`src/rtl/masked_hpc3_mul_pipe.sv`:
```
// Masked GF(2^BIT_WIDTH) multiplier (HPC3 style) with valid/ready flow control
// on operands and randomness, optional output register stage and a counter
// of completed hand-offs.
//
// Handshake semantics (all three interfaces):
//   A transfer happens on a rising clock edge where valid and ready are both 1.
//   A producer holding valid must keep its data stable until the transfer.
//   Operands and randomness are consumed together: fire_in requires in_valid,
//   in_rand_valid and in_ready. in_rand_ready is exactly fire_in. in_ready
//   never depends on in_valid or in_rand_valid. out_valid/out_c stay stable
//   while out_ready is low.
module masked_hpc3_mul_pipe #(
  parameter int NUM_SHARES  = 2,
  parameter int BIT_WIDTH   = 4,
  parameter int OUT_REG     = 0,
  parameter int COUNT_WIDTH = 16
) (
  input  logic                                                in_clock,
  input  logic                                                in_reset,
  input  logic [NUM_SHARES*BIT_WIDTH-1:0]                     in_a,
  input  logic [NUM_SHARES*BIT_WIDTH-1:0]                     in_b,
  input  logic                                                in_valid,
  output logic                                                in_ready,
  input  logic [(NUM_SHARES*(NUM_SHARES-1)/2)*BIT_WIDTH-1:0]  in_r,
  input  logic [(NUM_SHARES*(NUM_SHARES-1)/2)*BIT_WIDTH-1:0]  in_p,
  input  logic                                                in_rand_valid,
  output logic                                                in_rand_ready,
  output logic [NUM_SHARES*BIT_WIDTH-1:0]                     out_c,
  output logic                                                out_valid,
  input  logic                                                out_ready,
  output logic [COUNT_WIDTH-1:0]                              out_count
);

  localparam int N  = NUM_SHARES;
  localparam int W  = BIT_WIDTH;
  localparam int NQ = N * (N - 1) / 2;

  // Reduction polynomial of the field, x^W term included.
  function automatic int field_poly(input int w);
    case (w)
      2:       return 'h7;
      3:       return 'hB;
      4:       return 'h13;
      5:       return 'h25;
      6:       return 'h43;
      7:       return 'h83;
      8:       return 'h11B;
      default: return (1 << w) | 3;
    endcase
  endfunction

  localparam logic [W:0] POLY = (W+1)'(field_poly(W));

  typedef logic [W-1:0] elem_t;

  // Field multiplication: shift-and-add with reduction on each doubling.
  function automatic elem_t gf_mul(input elem_t x, input elem_t y);
    elem_t acc;
    elem_t sh;
    acc = '0;
    sh  = x;
    for (int k = 0; k < W; k++) begin
      if (y[k]) acc ^= sh;
      sh = sh[W-1] ? ((sh << 1) ^ POLY[W-1:0]) : (sh << 1);
    end
    return acc;
  endfunction

  // Index of the unordered share pair {i,j}, i != j.
  function automatic int qindex(input int i, input int j);
    int lo;
    int hi;
    lo = (i < j) ? i : j;
    hi = (i < j) ? j : i;
    return lo * N - (lo * (lo + 1)) / 2 + (hi - lo - 1);
  endfunction

  elem_t a_sh [N];
  elem_t b_sh [N];
  elem_t r_q  [NQ];
  elem_t p_q  [NQ];

  for (genvar g = 0; g < N; g++) begin : g_unpack_ab
    assign a_sh[g] = in_a[g*W +: W];
    assign b_sh[g] = in_b[g*W +: W];
  end

  for (genvar g = 0; g < NQ; g++) begin : g_unpack_rp
    assign r_q[g] = in_r[g*W +: W];
    assign p_q[g] = in_p[g*W +: W];
  end

  logic fire_in;
  logic s1_take;
  logic s1_v;

  assign fire_in       = in_valid & in_rand_valid & in_ready;
  assign in_rand_ready = fire_in;

  // Cross-share terms computed ahead of the stage-1 register; the diagonal
  // stays zero.
  elem_t v_d [N][N];
  elem_t w_d [N][N];

  // Build V_ij = b_j ^ r_q and W_ij = a_i*r_q ^ p_q for all i != j.
  always_comb begin
    for (int i = 0; i < N; i++) begin
      for (int j = 0; j < N; j++) begin
        v_d[i][j] = '0;
        w_d[i][j] = '0;
        if (i != j) begin
          v_d[i][j] = b_sh[j] ^ r_q[qindex(i, j)];
          w_d[i][j] = gf_mul(a_sh[i], r_q[qindex(i, j)]) ^ p_q[qindex(i, j)];
        end
      end
    end
  end

  elem_t s1_a  [N];
  elem_t s1_b  [N];
  elem_t s1_vv [N][N];
  elem_t s1_w  [N][N];

  // Stage-1 data loads only on an accepted operand and otherwise holds.
  always_ff @(posedge in_clock or negedge in_reset) begin
    if (!in_reset) begin
      for (int i = 0; i < N; i++) begin
        s1_a[i] <= '0;
        s1_b[i] <= '0;
        for (int j = 0; j < N; j++) begin
          s1_vv[i][j] <= '0;
          s1_w[i][j]  <= '0;
        end
      end
    end else if (fire_in) begin
      for (int i = 0; i < N; i++) begin
        s1_a[i] <= a_sh[i];
        s1_b[i] <= b_sh[i];
        for (int j = 0; j < N; j++) begin
          s1_vv[i][j] <= v_d[i][j];
          s1_w[i][j]  <= w_d[i][j];
        end
      end
    end
  end

  // Stage-1 occupancy: set on accept, cleared when handed downstream.
  always_ff @(posedge in_clock or negedge in_reset) begin
    if (!in_reset)    s1_v <= 1'b0;
    else if (fire_in) s1_v <= 1'b1;
    else if (s1_take) s1_v <= 1'b0;
  end

  elem_t b_red [N];
  elem_t w_red [N];
  logic [N*W-1:0] c_flat;

  // Post-register reduction: c_i = a_i*(b_i ^ XOR_j V_ij) ^ XOR_j W_ij.
  always_comb begin
    c_flat = '0;
    for (int i = 0; i < N; i++) begin
      b_red[i] = s1_b[i];
      w_red[i] = '0;
      for (int j = 0; j < N; j++) begin
        if (j != i) begin
          b_red[i] ^= s1_vv[i][j];
          w_red[i] ^= s1_w[i][j];
        end
      end
      c_flat[i*W +: W] = gf_mul(s1_a[i], b_red[i]) ^ w_red[i];
    end
  end

  if (OUT_REG == 0) begin : g_direct
    assign out_c     = c_flat;
    assign out_valid = s1_v;
    assign s1_take   = s1_v & out_ready;
    assign in_ready  = !s1_v | out_ready;
  end else begin : g_reg
    logic [N*W-1:0] s2_c;
    logic           s2_v;

    assign s1_take = s1_v & (!s2_v | out_ready);

    // Output stage: captures stage 1 when it is free or being drained.
    always_ff @(posedge in_clock or negedge in_reset) begin
      if (!in_reset) begin
        s2_c <= '0;
        s2_v <= 1'b0;
      end else begin
        if (s1_take)        s2_c <= c_flat;
        if (s1_take)        s2_v <= 1'b1;
        else if (out_ready) s2_v <= 1'b0;
      end
    end

    assign out_c     = s2_c;
    assign out_valid = s2_v;
    assign in_ready  = !s1_v | !s2_v | out_ready;
  end

  // Completed hand-offs; wraps silently.
  always_ff @(posedge in_clock or negedge in_reset) begin
    if (!in_reset)                  out_count <= '0;
    else if (out_valid & out_ready) out_count <= out_count + 1'b1;
  end

endmodule

```
`config.mk`:
```
export PLATFORM = ihp-sg13g2
export DESIGN_NAME = masked_hpc3_mul_pipe
export DESIGN_NICKNAME = d
export VERILOG_FILES = /design/src/rtl/masked_hpc3_mul_pipe.sv
export SDC_FILE = /design/constraint.sdc
export NUM_CORES = 1
export LEC_CHECK = 0
export BUFFER_PORTS_ARGS = -buffer_cell sg13g2_buf_1
export CORE_AREA = 30 30 132 145
export DETAILED_ROUTE_END_ITERATION = 7
export DIE_AREA = 0 0 162 175
export PLACE_DENSITY = 0.77
export SYNTH_ARGS = -nofsm -noshare
export SYNTH_HDL_FRONTEND = slang
export SYNTH_SLANG_ARGS = --single-unit
```
`constraint.sdc`:
```
create_clock -name in_clock -period 3.1 [get_ports in_clock]
set_input_delay 0 -clock in_clock [delete_from_list [all_inputs] [get_ports in_clock]]
set_output_delay 0 -clock in_clock [all_outputs]
set_load 0.01 [all_outputs]
```
Yosys cells after proc, flatten, opt, wreduce, memory -nomap -nowiden
Index checks and enable logic that the tools add are counted.
- add/sub/neg operators: 1
- mux-type cells: 30
- bitwise gates (word level): 36
- reductions and logical operators: 2
- operator list (operator ; count):
    $xor A4 B4 Y4 ; 20
    $mux W4 ; 16
    $mux W2 ; 12
    $not A2 Y2 ; 12
    $add A16 B1 Y16 const B ; 1
    $and A1 B1 Y1 ; 3
    $mux W1 ; 2
    $reduce_bool A2 Y1 ; 1
    $logic_not A1 Y1 ; 1
    $or A1 B1 Y1 ; 1
- bits in registers: 49
- bits of input ports: 29
- output and inout bits: 27
- logic and storage cells: 79

Depth between registers and ports, before layout
Gate-level depths: netlist of the first run.
- depth in word-level cells: 9
- gate-level depth with buffers: 7
- depth with buffers taken out: 6

Worst setup path after synthesis of the first run
OpenSTA, ideal clock, no wires.
- path type: flip-flop to flip-flop
- from: register s1_v, in the netlist out_valid
- to: register out_count[14]
- arrival time: 1159 ps
- data required time: 2977 ps
- path slack: 1818 ps
- cell stages (with the launch flop): 7
- clock period less this slack: 1282 ps
- cell sequence: dfrbpq_1 -> nand4_1 -> nor3_2 -> and4_1 -> buf_8 -> nand4_1 -> xnor2_1
- cells in the longest elaborated chain, start to end: 1
- RTL lines (what ; line ; RTL):
    start, declared ; 95 ; logic s1_v;
    start signal, assigned ; 149 ; if (!in_reset) s1_v <= 1'b0;
    start signal, assigned ; 150 ; else if (fire_in) s1_v <= 1'b1;
    start signal, assigned ; 151 ; else if (s1_take) s1_v <= 1'b0;
    $and A1 B1 Y1 ; 205 ; else if (out_valid & out_ready) out_count <= out_count + 1'b1;
    end signal, assigned ; 205 ;
    end, declared ; 31 ; output logic [COUNT_WIDTH-1:0] out_count
No other way between the ends.
A chain may end at the register's enable or synchronous reset.

Final worst setup path of the first run
- from: register s1_b[0] in the netlist's numbering
- to: output port out_c[6]
- cells in the longest elaborated chain, start to end: 9
- RTL lines (what ; line ; RTL):
    start, declared ; 120 ; elem_t s1_b [N];
    start signal, assigned by index ; 138 ; s1_b[i] <= b_sh[i];
    $xor A4 B4 Y4 (*) ; 166 ; b_red[i] ^= s1_vv[i][j];
    $mux W4 (*) ; 63 ; if (y[k]) acc ^= sh;
    $xor A4 B4 Y4 ; 63 ;
    $mux W4 (*) ; 63 ;
    $xor A4 B4 Y4 ; 63 ;
    $mux W4 (*) ; 63 ;
    $xor A4 B4 Y4 ; 63 ;
    $mux W4 (*) ; 63 ;
    $xor A4 B4 Y4 (*) ; 170 ; c_flat[i*W +: W] = gf_mul(s1_a[i], b_red[i]) ^ w_red[i];
    end, declared ; 28 ; output logic [NUM_SHARES*BIT_WIDTH-1:0] out_c,
Every way passes the cells marked *; elsewhere a longest branch is shown, timed or not.

==> results by group, run 1 <==
Synth
  – Xor and xnor area share after synthesis: between 20% and 30%
  – Mux contribution to synthesized area: about 6.6%
  – Simple-gate share of the synthesized area: 18.7%
  – Sequential share of the synthesized area: about two fifths
  – Syn Inst Count: roughly 400
  – Compound-gate portion of the synthesized area: 9.09%
  – Mapped Nets: 419
  – Syn avg cell area: between 15 and 20 um^2
  – Synth warn: 1
  – Synth cell types: 26
  – Largest family of logic cells by synthesized area: XOR/XNOR gates
  – Cell Area, Synth: 6090 um^2
  – #FFs+latches synth: 49

Flow run
  – Max Cap Viol: 0

Power and ir drop
  – Clock network power share: approximately an eighth
  – Internal power: roughly 1400 uW
  – Register share of total power: 54.0%
  – Logic pwr share: approximately 33%
  – Lkg Pwr: roughly 0.33 uW
  – Switching Share: about 29%
  – Sw Pwr: 563 uW
  – Worst VDD drop: between 0.002 and 0.0025 V
  – Pwr dens: between 200 and 300 nW/um^2

Min path
  – Worst hold path class: input pin to flip-flop
  – Startpoint of the worst hold path: in_b[2]

Route
  – Vias: ~2800
  – Routed WL per cell: around 24 um
  – DRT Wirelength: around 11000 um
  – Vias per cell: between 5 and 6
  – Remaining DRCs: 0
  – Antenna-violating nets left: 0
  – Drt initial violations: between 100 and 150
  – DRT Pass-1 Iters: 4

Global routing
  – Largest net degree at the start of global routing: 9
  – Number of global-route vias before repair: roughly 2800
  – Global Route Usage Sum: roughly 5.5%
  – Gr ovfl total: 0
  – Initial antenna violation count: 0
  – Global-route wire length before repair: 17900 um

Worst setup path
  – Worst Path Class, Setup: flip-flop to primary output
  – Critical path startpoint: s1_b[0]$_DFFE_PN0P_
  – CP arrival: between 1 and 1.5 ns
  – Setup crit end kind: primary output
  – Critical Path Max Stage Delay: 0.30 ns
  – Worst setup SP type: flip-flop
  – CP max-delay cell: xor2_1
  – Worst R2R Start: out_valid$_DFFE_PN0P_
  – Critical Path RT: 3.10 ns
  – Crit-path most repeated cell: xnor2_1
  – Crit-path cells: xor2_1, xnor2_1, a22oi_1, nand4_1, xnor2_1, buf_1
  – Crit-path max FO: 6

Timing
  – Fin Setup TNS: 0 ns
  – Tmin final: 1.43 ns
  – Part of the cycle the worst path needs: about 46%
  – Final Worst Setup Slack: 1.67 ns
  – Final setup violation count: 0
  – Hold Vio Cnt, Final: 0
  – Hold WS: 0.0140 ns
  – Max_slew headroom: a little under 90%
  – Max-fanout violation count: 0
  – Actual slew at the worst max-slew pin: ~0.33 ns
  – RSZ-0062 raised after global routing: false
  – Final count of pins violating max slew: 0
  – Final clock skew: 0.00388 ns
  – Maximum clock rate: 0.698 GHz

Layout
  – # diodes: 0
  – Multi-input logic area: about 3400 um^2
  – Final nets: ~500
  – Area added between synthesis and finish: 11.4%
  – Storage cell area: around 2400 um^2
  – Filler cells: 629
  – Fraction of layout cells with a size suffix above 1: approximately 2.1%

Floorplan
  – Die H: ~180 um
  – Tapcell Cnt: 0
  – Starting Density: around 53%
  – Die area: around 28000 um^2
  – IO Pins: 56
  – Row count: 30
  – CORE AREA: approximately 12000 um^2
  – Die width: between 150 and 200 um

CTS
  – Post-CTS Hold Buffers: 9
  – Root buf cell: buf_4
  – Clock slew at reported path FFs: roughly 0.050 ns
  – CTS tree: done
  – Clock sinks: 49
  – Clock buffer depth: 2
  – H-tree Lvls: 3
  – CTS buffer count: 9
  – Postcts setup bufs: 0
  – Insertion delay to the later sink of the worst-skew pair: ~0.23 ns
  – Post-CTS sizing: 0

Placement
  – Placer Congestion: a little under 0.5
  – Placement Setup Slack: ~1.8 ns
  – Detailed placer's ending HPWL: roughly 9000 um
  – # port buffers: 55

Run status
  – Status: complete, no violations
[synthesized netlist by cell type (all sizes together)]
cell type  number  share of area (%)
dfrbpq         49                 39
buf            29                3.7
nand3          11                1.6
nand2          61                7.3
nor3            6                1.0
xor2           28                6.7
and2            7                1.0
mux2           22                6.6
a21oi           4               0.60
nor2           11                1.3
or3             1               0.21
and4            2               0.48
inv             9               0.80
o21ai          39                5.8
a22oi          10                1.8
and3            2               0.42
nand3b          4               0.83
nor2b           6               0.89
a221oi          2               0.48
or2             2               0.30
a21o            2               0.42
xnor2          63                 15
nand2b         10                1.5
nand4          10                1.8
[cell type report]
cell class	instances	area share, %
clock buffer	9	1.93
clock inverter	7	0.562
inverter	9	0.723
multi-input combinational	303	50.3
sequential	49	35.4
timing repair buffer	92	11.1
[metal layers]
metal   wire (um)  track usage (%)  vias to the layer above
Metal5          0                0                        -
Metal4        147                0                        0
Metal3       4720             8.12                       39
Metal2       6470             14.3                     1242
Metal1          -                -                     1480
[kinds of logic (layout without fill, tap and decap cells)]
group           after synthesis  count (layout)
buf+inv                      38             117
mux                          22              22
flops                        49              49
xor+xnor                     91              91
simple gates                133             133
compound gates               57              57
[per-stage QoR]
stage	cell area [um^2]	std cells	util (%)	total power (uW)
final	6780	469	58.7	1980
after global placement	6460	444	56.0	1710
after global routing	6780	469	58.7	2090
after CTS	6780	469	58.7	1990
after floorplan	6090	390	-	1520
after detailed placement	6460	444	56.0	1740
[worst max-delay path, delay by kind of cell (launching register included)]
kind	cells	cell delay [ns]
buf+inv	1	0.10
compound gates	1	0.11
simple gates	1	0.17
xor+xnor	3	0.59
flops	1	0.23
[placed cells by master (no fill, tap or decap)]
cell type      Yosys  layout
buf_1             28      83
xnor2_1           63      63
nand2_1           61      61
dfrbpq_1          49      49
o21ai_1           39      39
xor2_1            28      28
mux2_1            22      22
inv_1              9      16
nand3_1           11      11
nor2_1            11      11
a22oi_1           10      10
nand4_1           10      10
nand2b_1          10      10
buf_4              0       9
dlygate4sd3_1      0       9
and2_1             7       7
nor2b_1            6       6
nor3_1             5       5
nand3b_1           4       4
a21oi_1            4       4
a21o_1             2       2
and3_1             2       2
a221oi_1           2       2
or2_1              2       2
and4_1             2       2
nor3_2             1       1
or3_1              1       1
[path summary, 6_finish.rpt]
kind,slack (ns),cells past startpoint,endpoint
worst max register to register,1.71,5,out_count[15]$_DFFE_PN0P_
min in group asynchronous,0.03,1,out_count[8]$_DFFE_PN0P_
worst min register to register,0.30,1,out_count[15]$_DFFE_PN0P_
max in group asynchronous,2.29,4,s1_vv[4]$_DFFE_PN0P_
worst max-delay path,1.67,6,out_c[6]
worst min-delay path,0.01,2,s1_b[6]$_DFFE_PN0P_
[flip-flops by register name (all words and copies together), names as in the netlist]
signal     flops
s1_a           8
s1_w           8
s1_vv          8
out_valid      1
s1_b           8
out_count     16
[power by group through the flow]
stage | combinational (uW) | clock [uW] | sequential (uW)
after floorplan | 465 | 0 | 1060
after global placement | 642 | 0 | 1070
after detailed placement | 660 | 0 | 1080
after CTS | 670 | 258 | 1070
after global routing | 730 | 281 | 1080
final | 655 | 253 | 1070
Power figures use the tool's default switching activity.
==> run 2, diff against run 1 <==
--- a/config.mk
+++ b/config.mk
@@ -6,9 +6,9 @@
 export NUM_CORES = 1
 export LEC_CHECK = 0
 export BUFFER_PORTS_ARGS = -buffer_cell sg13g2_buf_1
-export CORE_AREA = 30 30 132 145
+export CORE_AREA = 30 30 134 147
 export DETAILED_ROUTE_END_ITERATION = 7
-export DIE_AREA = 0 0 162 175
+export DIE_AREA = 0 0 164 177
 export PLACE_DENSITY = 0.77
 export SYNTH_ARGS = -nofsm -noshare
 export SYNTH_HDL_FRONTEND = slang
==> constraint.sdc (replaced) <==
create_clock -name in_clock -period 1.3 [get_ports in_clock]
set_input_delay 0 -clock in_clock [delete_from_list [all_inputs] [get_ports in_clock]]
set_output_delay 0 -clock in_clock [all_outputs]
set_load 0.01 [all_outputs]
==> results by group, run 2 (synthesized netlist as in run 1, its figures left out) <==
Run status
  – Status: complete, but fails checks (was complete, no violations)
  – Failing checks: negative setup slack

Power and ir drop
  – Lkg Pwr: 0.328 uW (was 0.331 uW)
  – Worst VDD drop: 0.00383 V (was 0.00215 V)
  – Pwr dens: 698 nW/um^2 (was 291 nW/um^2)

CTS
  – Clock slew at reported path FFs: 0.05 ns (about the same)
  – Clock sinks: 49 (unchanged)
  – Clock buffer depth: 2 (unchanged)
  – Insertion delay to the later sink of the worst-skew pair: 0.23 ns (about the same)
  – Root buf cell: buf_4 (unchanged)
  – CTS buffer count: 9 (unchanged)
  – H-tree Lvls: 3 (unchanged)
  – CTS tree: done (unchanged)

Timing
  – Max_slew headroom: 90.0% (was 86.8%)
  – Final count of pins violating max slew: 0 (unchanged)
  – Actual slew at the worst max-slew pin: 0.251 ns (was 0.331 ns)
  – RSZ-0062 raised after global routing: true (was false)
  – Maximum clock rate: 0.754 GHz
  – Part of the cycle the worst path needs: 102%
  – Final clock skew: 0.00603 ns (was 0.00388 ns)
  – Final Worst Setup Slack: -0.0257 ns (was 1.67 ns)
  – Tmin final: 1.33 ns
  – Final setup violation count: 1 (was 0)
  – Max-fanout violation count: 0 (unchanged)
  – Hold Vio Cnt, Final: 0 (unchanged)

Layout
  – Filler cells: 602 (was 629)
  – # diodes: 0 (unchanged)
  – Final Util: 61.3% (was 58.7%)
  – Final nets: 534 (was 493)
  – Storage cell area: 2420 um^2 (was 2400 um^2)
  – Final Cell Area: 7200 um^2 (was 6780 um^2)
  – Fraction of layout cells with a size suffix above 1: 10.4% (was 2.13%)
  – Commonest non-fill, non-tap cell in the layout: buf_1 (unchanged)
  – Largest reg by FF count: out_count (unchanged)
  – Commonest non-fill, non-tap cells in the layout: 99 x buf_1, 63 x xnor2_1, 58 x nand2_1, 39 x o21ai_1, 37 x dfrbpq_1 (was 83 x buf_1, 63 x xnor2_1, 61 x nand2_1, 49 x dfrbpq_1, 39 x o21ai_1)
  – Largest register FFs: 16 (unchanged)
  – Area added between synthesis and finish: 18.4% (was 11.4%)
  – Multi-input logic area: 3430 um^2 (was 3410 um^2)

Route
  – Drt initial violations: 209 (was 149)
  – DRT Pass-1 Iters: 4 (unchanged)
  – DRT Wirelength: 12400 um (was 11300 um)
  – Routed WL per cell: 24.3 um (was 24.2 um)
  – Remaining DRCs: 0 (unchanged)
  – Vias per cell: 5.85 (was 5.89)
  – Vias: 2981 (was 2761)
  – Antenna-violating nets left: 0 (unchanged)

Min path
  – Min-Delay Endpoint: s1_a[7]$_DFFE_PN0P_ (was s1_b[6]$_DFFE_PN0P_)
  – Hold Crit Depth: 2 (unchanged)
  – Startpoint of the worst hold path: in_a[3] (was in_b[2])
  – Worst hold path class: input pin to flip-flop (unchanged)

Worst setup path
  – CP arrival: 1.33 ns (was 1.43 ns)
  – Critical path buffer and inverter count: 2 (was 1)
  – Worst setup SP type: flip-flop (unchanged)
  – Worst Path Class, Setup: flip-flop to primary output (unchanged)
  – Crit-path cells: xnor2_1, buf_2, mux2_1, mux2_1, nand4_1, xnor2_1, buf_2 (was xor2_1, xnor2_1, a22oi_1, nand4_1, xnor2_1, buf_1)
  – Crit-path max FO: 6 (unchanged)
  – Worst r2r path cells: 5 (unchanged)
  – Reg2reg setup slack: 0.13 ns (was 1.71 ns)
  – Setup crit end kind: primary output (unchanged)
  – CP max-delay cell: dfrbpq_2 (was xor2_1)
  – Critical Path Max Stage Delay: 0.21 ns (was 0.30 ns)
  – Critical Path RT: 1.30 ns (was 3.10 ns)
  – Worst reg2reg endpoint: out_count[15]$_DFFE_PN0P_ (unchanged)
  – Worst R2R Start: out_valid$_DFFE_PN0P_ (unchanged)
  – Worst path top cell family by delay: multiplexers (was XOR/XNOR gates)

Flow run
  – Max Cap Viol: 0 (unchanged)

Placement
  – Dpl cell area: 6540 um^2 (was 6460 um^2)
  – # port buffers: 55 (unchanged)
  – Detailed placer's ending HPWL: 9520 um (was 9120 um)
  – Placer Congestion: 0.494 (was 0.497)

Global routing
  – Initial antenna violation count: 0 (unchanged)
  – Number of global-route vias before repair: 2879 (was 2773)
  – Global Route Usage Sum: 5.68% (was 5.45%)
  – Largest net degree at the start of global routing: 9 (unchanged)
  – Global-route wire length before repair: 18900 um (was 17900 um)
  – Gr ovfl total: 0 (unchanged)

Floorplan
  – Starting Density: 51.8% (was 52.8%)
  – Die area: 29000 um^2 (was 28400 um^2)
  – Die H: 177 um (was 175 um)
  – Row count: 30 (unchanged)
  – IO Pins: 56 (unchanged)
  – Tapcell Cnt: 0 (unchanged)
  – Die width: 164 um (was 162 um)
  – CORE AREA: 11800 um^2 (was 11500 um^2)
==> run 2: cell type report <==
class | instances | area share, %
inverter | 9 | 0.705
timing repair buffer | 133 | 15.7
multi-input combinational | 303 | 47.7
clock inverter | 7 | 0.529
clock buffer | 9 | 1.81
sequential | 49 | 33.6
==> run 2: worst max path at each step <==
stage,from,endpoint,slack [ns],depth (start not counted)
floorplan,out_valid$_DFFE_PN0P_,out_count[14]$_DFFE_PN0P_,0.02,6
global placement,out_valid$_DFFE_PN0P_,out_count[14]$_DFFE_PN0P_,0.17,5
detailed placement,s1_b[3]$_DFFE_PN0P_,out_c[6],0.11,6
CTS,s1_vv[6]$_DFFE_PN0P_,out_c[7],0.002,7
global route,s1_vv[7]$_DFFE_PN0P_,out_c[6],-0.14,7
finish,s1_vv[7]$_DFFE_PN0P_,out_c[6],-0.03,7
==> run 2: per-stage QoR <==
stage / total power [uW] / setup WS [ns] / cells / hold WS (ns) / TNS (ns)
6_report: 5030 / -0.0257 / 510 / 0.0129 / -0.0257
2_1_floorplan: 3630 / 0.0182 / 390 / 0.0881 / 0
5_1_grt: 5310 / -0.142 / 510 / 0.00674 / -0.427
4_1_cts: 4890 / 0.00175 / 493 / 0.00236 / 0
3_3_place_gp: 4100 / 0.174 / 454 / 0.192 / 0
3_5_place_dp: 4160 / 0.106 / 454 / 0.186 / 0
==> run 2: worst register-to-register path, delay by kind of cell (launching register included) <==
kind                      cells  stage delay [ns]
and+or+nand+nor               4             0.72
xor gates and xnor gates      1             0.12
DFF                           1             0.23
==> run 2: where the power goes <==
part	internal [uW]	total [uW]	switching, uW
sequential	2390	2570	176
clock	272	614	342
combinational	928	1850	925
total	3590	5030	1440
==> run 2: per-layer routing <==
metal / share of wire, % / wire length (um) / track usage (%) / vias up
Metal2: 56 / 6980 / 16.2 / 1300
Metal5: 0 / 0 / 0 / -
Metal1: - / - / - / 1571
Metal3: 38 / 4770 / 7.51 / 110
Metal4: 5.3 / 653 / 0 / 0
==> run 2: repair_timing <==
| item | in CTS | in global routing |
|---|---|---|
| resized for setup | 3 | 30 |
| setup endpoints to repair | 6 | 8 |
| setup buffers | 13 | 17 |
| hold buffers | 10 | 0 |
| pin swaps | 9 | 24 |
| endpoints found under the hold margin | 12 | 0 |
| gates cloned | 0 | 0 |
==> run 3, diff against run 2 <==
==> constraint.sdc (replaced) <==
create_clock -name in_clock -period 1.3 [get_ports in_clock]
set_input_delay 0.325 -clock in_clock [delete_from_list [all_inputs] [get_ports in_clock]]
set_output_delay 0.325 -clock in_clock [all_outputs]
set_load 0.01 [all_outputs]
==> results by group, run 3 (synthesized netlist as in run 1, its figures left out) <==
Floorplan
  – Row count: 30 (unchanged)
  – Die H: 177 um (unchanged)
  – Die area: 29000 um^2 (unchanged)
  – Die width: 164 um (unchanged)
  – IO Pins: 56 (unchanged)
  – Tapcell Cnt: 0 (unchanged)
  – CORE AREA: 11800 um^2 (unchanged)
  – Starting Density: 51.8% (unchanged)

Placement
  – Placement Setup Slack: -0.0950 ns (was 0.106 ns)
  – Dpl cell area: 6830 um^2 (was 6540 um^2)
  – Dpl cells: 482 (was 454)
  – Placer Congestion: 0.494 (about the same)
  – Detailed placer's ending HPWL: 9920 um (was 9520 um)
  – # port buffers: 55 (unchanged)

Run status
  – Failing checks: negative setup slack (unchanged)
  – Status: complete, but fails checks (unchanged)

CTS
  – H-tree Lvls: 3 (unchanged)
  – Insertion delay to the later sink of the worst-skew pair: 0.23 ns (about the same)
  – Root buf cell: buf_4 (unchanged)
  – CTS tree: done (unchanged)
  – Clock sinks: 49 (unchanged)
  – Post-CTS Hold Buffers: 0 (was 10)
  – Clock slew at reported path FFs: 0.05 ns (about the same)
  – Clock buffer depth: 2 (unchanged)
  – CTS buffer count: 9 (unchanged)

Route
  – Routed WL per cell: 24.3 um (about the same)
  – DRT Pass-1 Iters: 4 (unchanged)
  – Vias per cell: 5.79 (was 5.85)
  – Remaining DRCs: 0 (unchanged)
  – Drt initial violations: 167 (was 209)
  – Vias: 2959 (was 2981)
  – Antenna-violating nets left: 0 (unchanged)
  – DRT Wirelength: 12400 um (about the same)

Global routing
  – Number of global-route vias before repair: 2965 (was 2879)
  – Largest net degree at the start of global routing: 9 (unchanged)
  – Global-route wire length before repair: 18900 um (about the same)
  – Global Route Usage Sum: 5.68% (unchanged)
  – Gr ovfl total: 0 (unchanged)
  – Initial antenna violation count: 0 (unchanged)

Layout
  – Multi-input logic area: 3440 um^2 (was 3430 um^2)
  – Commonest non-fill, non-tap cells in the layout: 101 x buf_1, 63 x xnor2_1, 59 x nand2_1, 39 x o21ai_1, 39 x dfrbpq_1 (was 99 x buf_1, 63 x xnor2_1, 58 x nand2_1, 39 x o21ai_1, 37 x dfrbpq_1)
  – Non-Filler Instances: 511 (was 510)
  – Largest register FFs: 16 (unchanged)
  – Fraction of layout cells with a size suffix above 1: 11.7% (was 10.4%)
  – Filler cells: 638 (was 602)
  – Final nets: 535 (was 534)
  – Final Cell Area: 7170 um^2 (was 7200 um^2)
  – Area added between synthesis and finish: 17.8% (was 18.4%)
  – # diodes: 0 (unchanged)
  – Largest reg by FF count: out_count (unchanged)
  – Commonest non-fill, non-tap cell in the layout: buf_1 (unchanged)
  – Storage cell area: 2420 um^2 (about the same)

Timing
  – Final setup violation count: 8 (was 1)
  – Max_slew headroom: 90.1% (was 90.0%)
  – Final count of pins violating max slew: 0 (unchanged)
  – Tmin final: 1.62 ns (was 1.33 ns)
  – Hold Vio Cnt, Final: 0 (unchanged)
  – Final clock skew: 0.00310 ns (was 0.00603 ns)
  – Part of the cycle the worst path needs: 125% (was 102%)
  – RSZ-0062 raised after global routing: true (unchanged)
  – Max-fanout violation count: 0 (unchanged)
  – Actual slew at the worst max-slew pin: 0.249 ns (was 0.251 ns)
  – Final Worst Setup Slack: -0.320 ns (was -0.0257 ns)
  – Maximum clock rate: 0.617 GHz (was 0.754 GHz)

Power and ir drop
  – Lkg Pwr: 0.324 uW (was 0.328 uW)
  – Pwr dens: 697 nW/um^2 (was 698 nW/um^2)
  – Worst VDD drop: 0.0139 V (was 0.00383 V)

Worst setup path
  – Setup crit end kind: primary output (unchanged)
  – Crit-path max FO: 3 (was 6)
  – Critical Path RT: 0.98 ns (was 1.30 ns)
  – CP arrival: 1.30 ns (was 1.33 ns)
  – Worst setup SP type: flip-flop (unchanged)
  – Worst Path Class, Setup: flip-flop to primary output (unchanged)

Flow run
  – Max Cap Viol: 0 (unchanged)

Min path
  – Worst hold path class: input pin to flip-flop (unchanged)
## run 3: changes by cell type in the layout (fill, tap and decap cells not counted), moves of 2 or more
cell,change
buf_1,+2
buf_2,+7
buf_8,+2
dfrbpq_1,+2
dfrbpq_2,-2
dlygate4sd3_1,-10
## run 3: metrics by stage
stage	total power, uW	util [%]	hold WS (ns)	TNS, ns
5_1_grt	5290	61.0	0.248	-2.92
6_report	5000	61.0	0.262	-2.01
3_5_place_dp	4270	58.1	0.273	-0.356
2_1_floorplan	3630	-	0.270	-0.0340
4_1_cts	4990	60.4	0.253	-2.05
3_3_place_gp	4200	58.1	0.270	-0.109
## run 3: worst max-delay path: stages, from the launching register on
cell and delay [ns]:
dfrbpq_2 0.20, xnor2_1 0.12, buf_1 0.10, nor3_2 0.12, o21ai_1 0.08, a221oi_1 0.19
xnor2_1 0.13, buf_2 0.10
## run 3: timing repair
action / 4_1_cts / 5_1_grt
pin swaps: 19 / 16
gates cloned: 0 / 0
resized for setup: 19 / 9
setup buffers: 7 / 6
setup endpoints to repair: 8 / 9
## run 3: metal layers
layer   GRT usage (%)  wire [um]
Metal4         0.0310        345
Metal2           15.5       7150
Metal3           8.01       4910
Metal5              0          0
## run 3: cell type report
type | count | area share, %
multi-input combinational | 303 | 48.0
inverter | 9 | 0.709
timing repair buffer | 134 | 15.2
clock buffer | 9 | 1.82
clock inverter | 7 | 0.532
sequential | 49 | 33.7
## run 3: where the power goes
group | internal (uW) | switching, uW | total, uW
Combinational | 908 | 926 | 1830
Clock | 271 | 337 | 608
Sequential | 2390 | 170 | 2560
Total | 3570 | 1430 | 5000
## run 3: worst paths after layout
path,end,slack (ns),cells after the start,start
min reg2reg,out_count[15]$_DFFE_PN0P_,0.28,1,out_count[15]$_DFFE_PN0P_
min,out_valid$_DFFE_PN0P_,0.26,3,in_valid
max,out_c[1],-0.32,7,s1_vv[11]$_DFFE_PN0P_
max in group asynchronous,s1_b[4]$_DFFE_PN0P_,0.63,2,in_reset
min in group asynchronous,s1_vv[5]$_DFFE_PN0P_,0.35,1,in_reset
max reg2reg,out_count[14]$_DFFE_PN0P_,0.11,5,out_count[4]$_DFFE_PN0P_
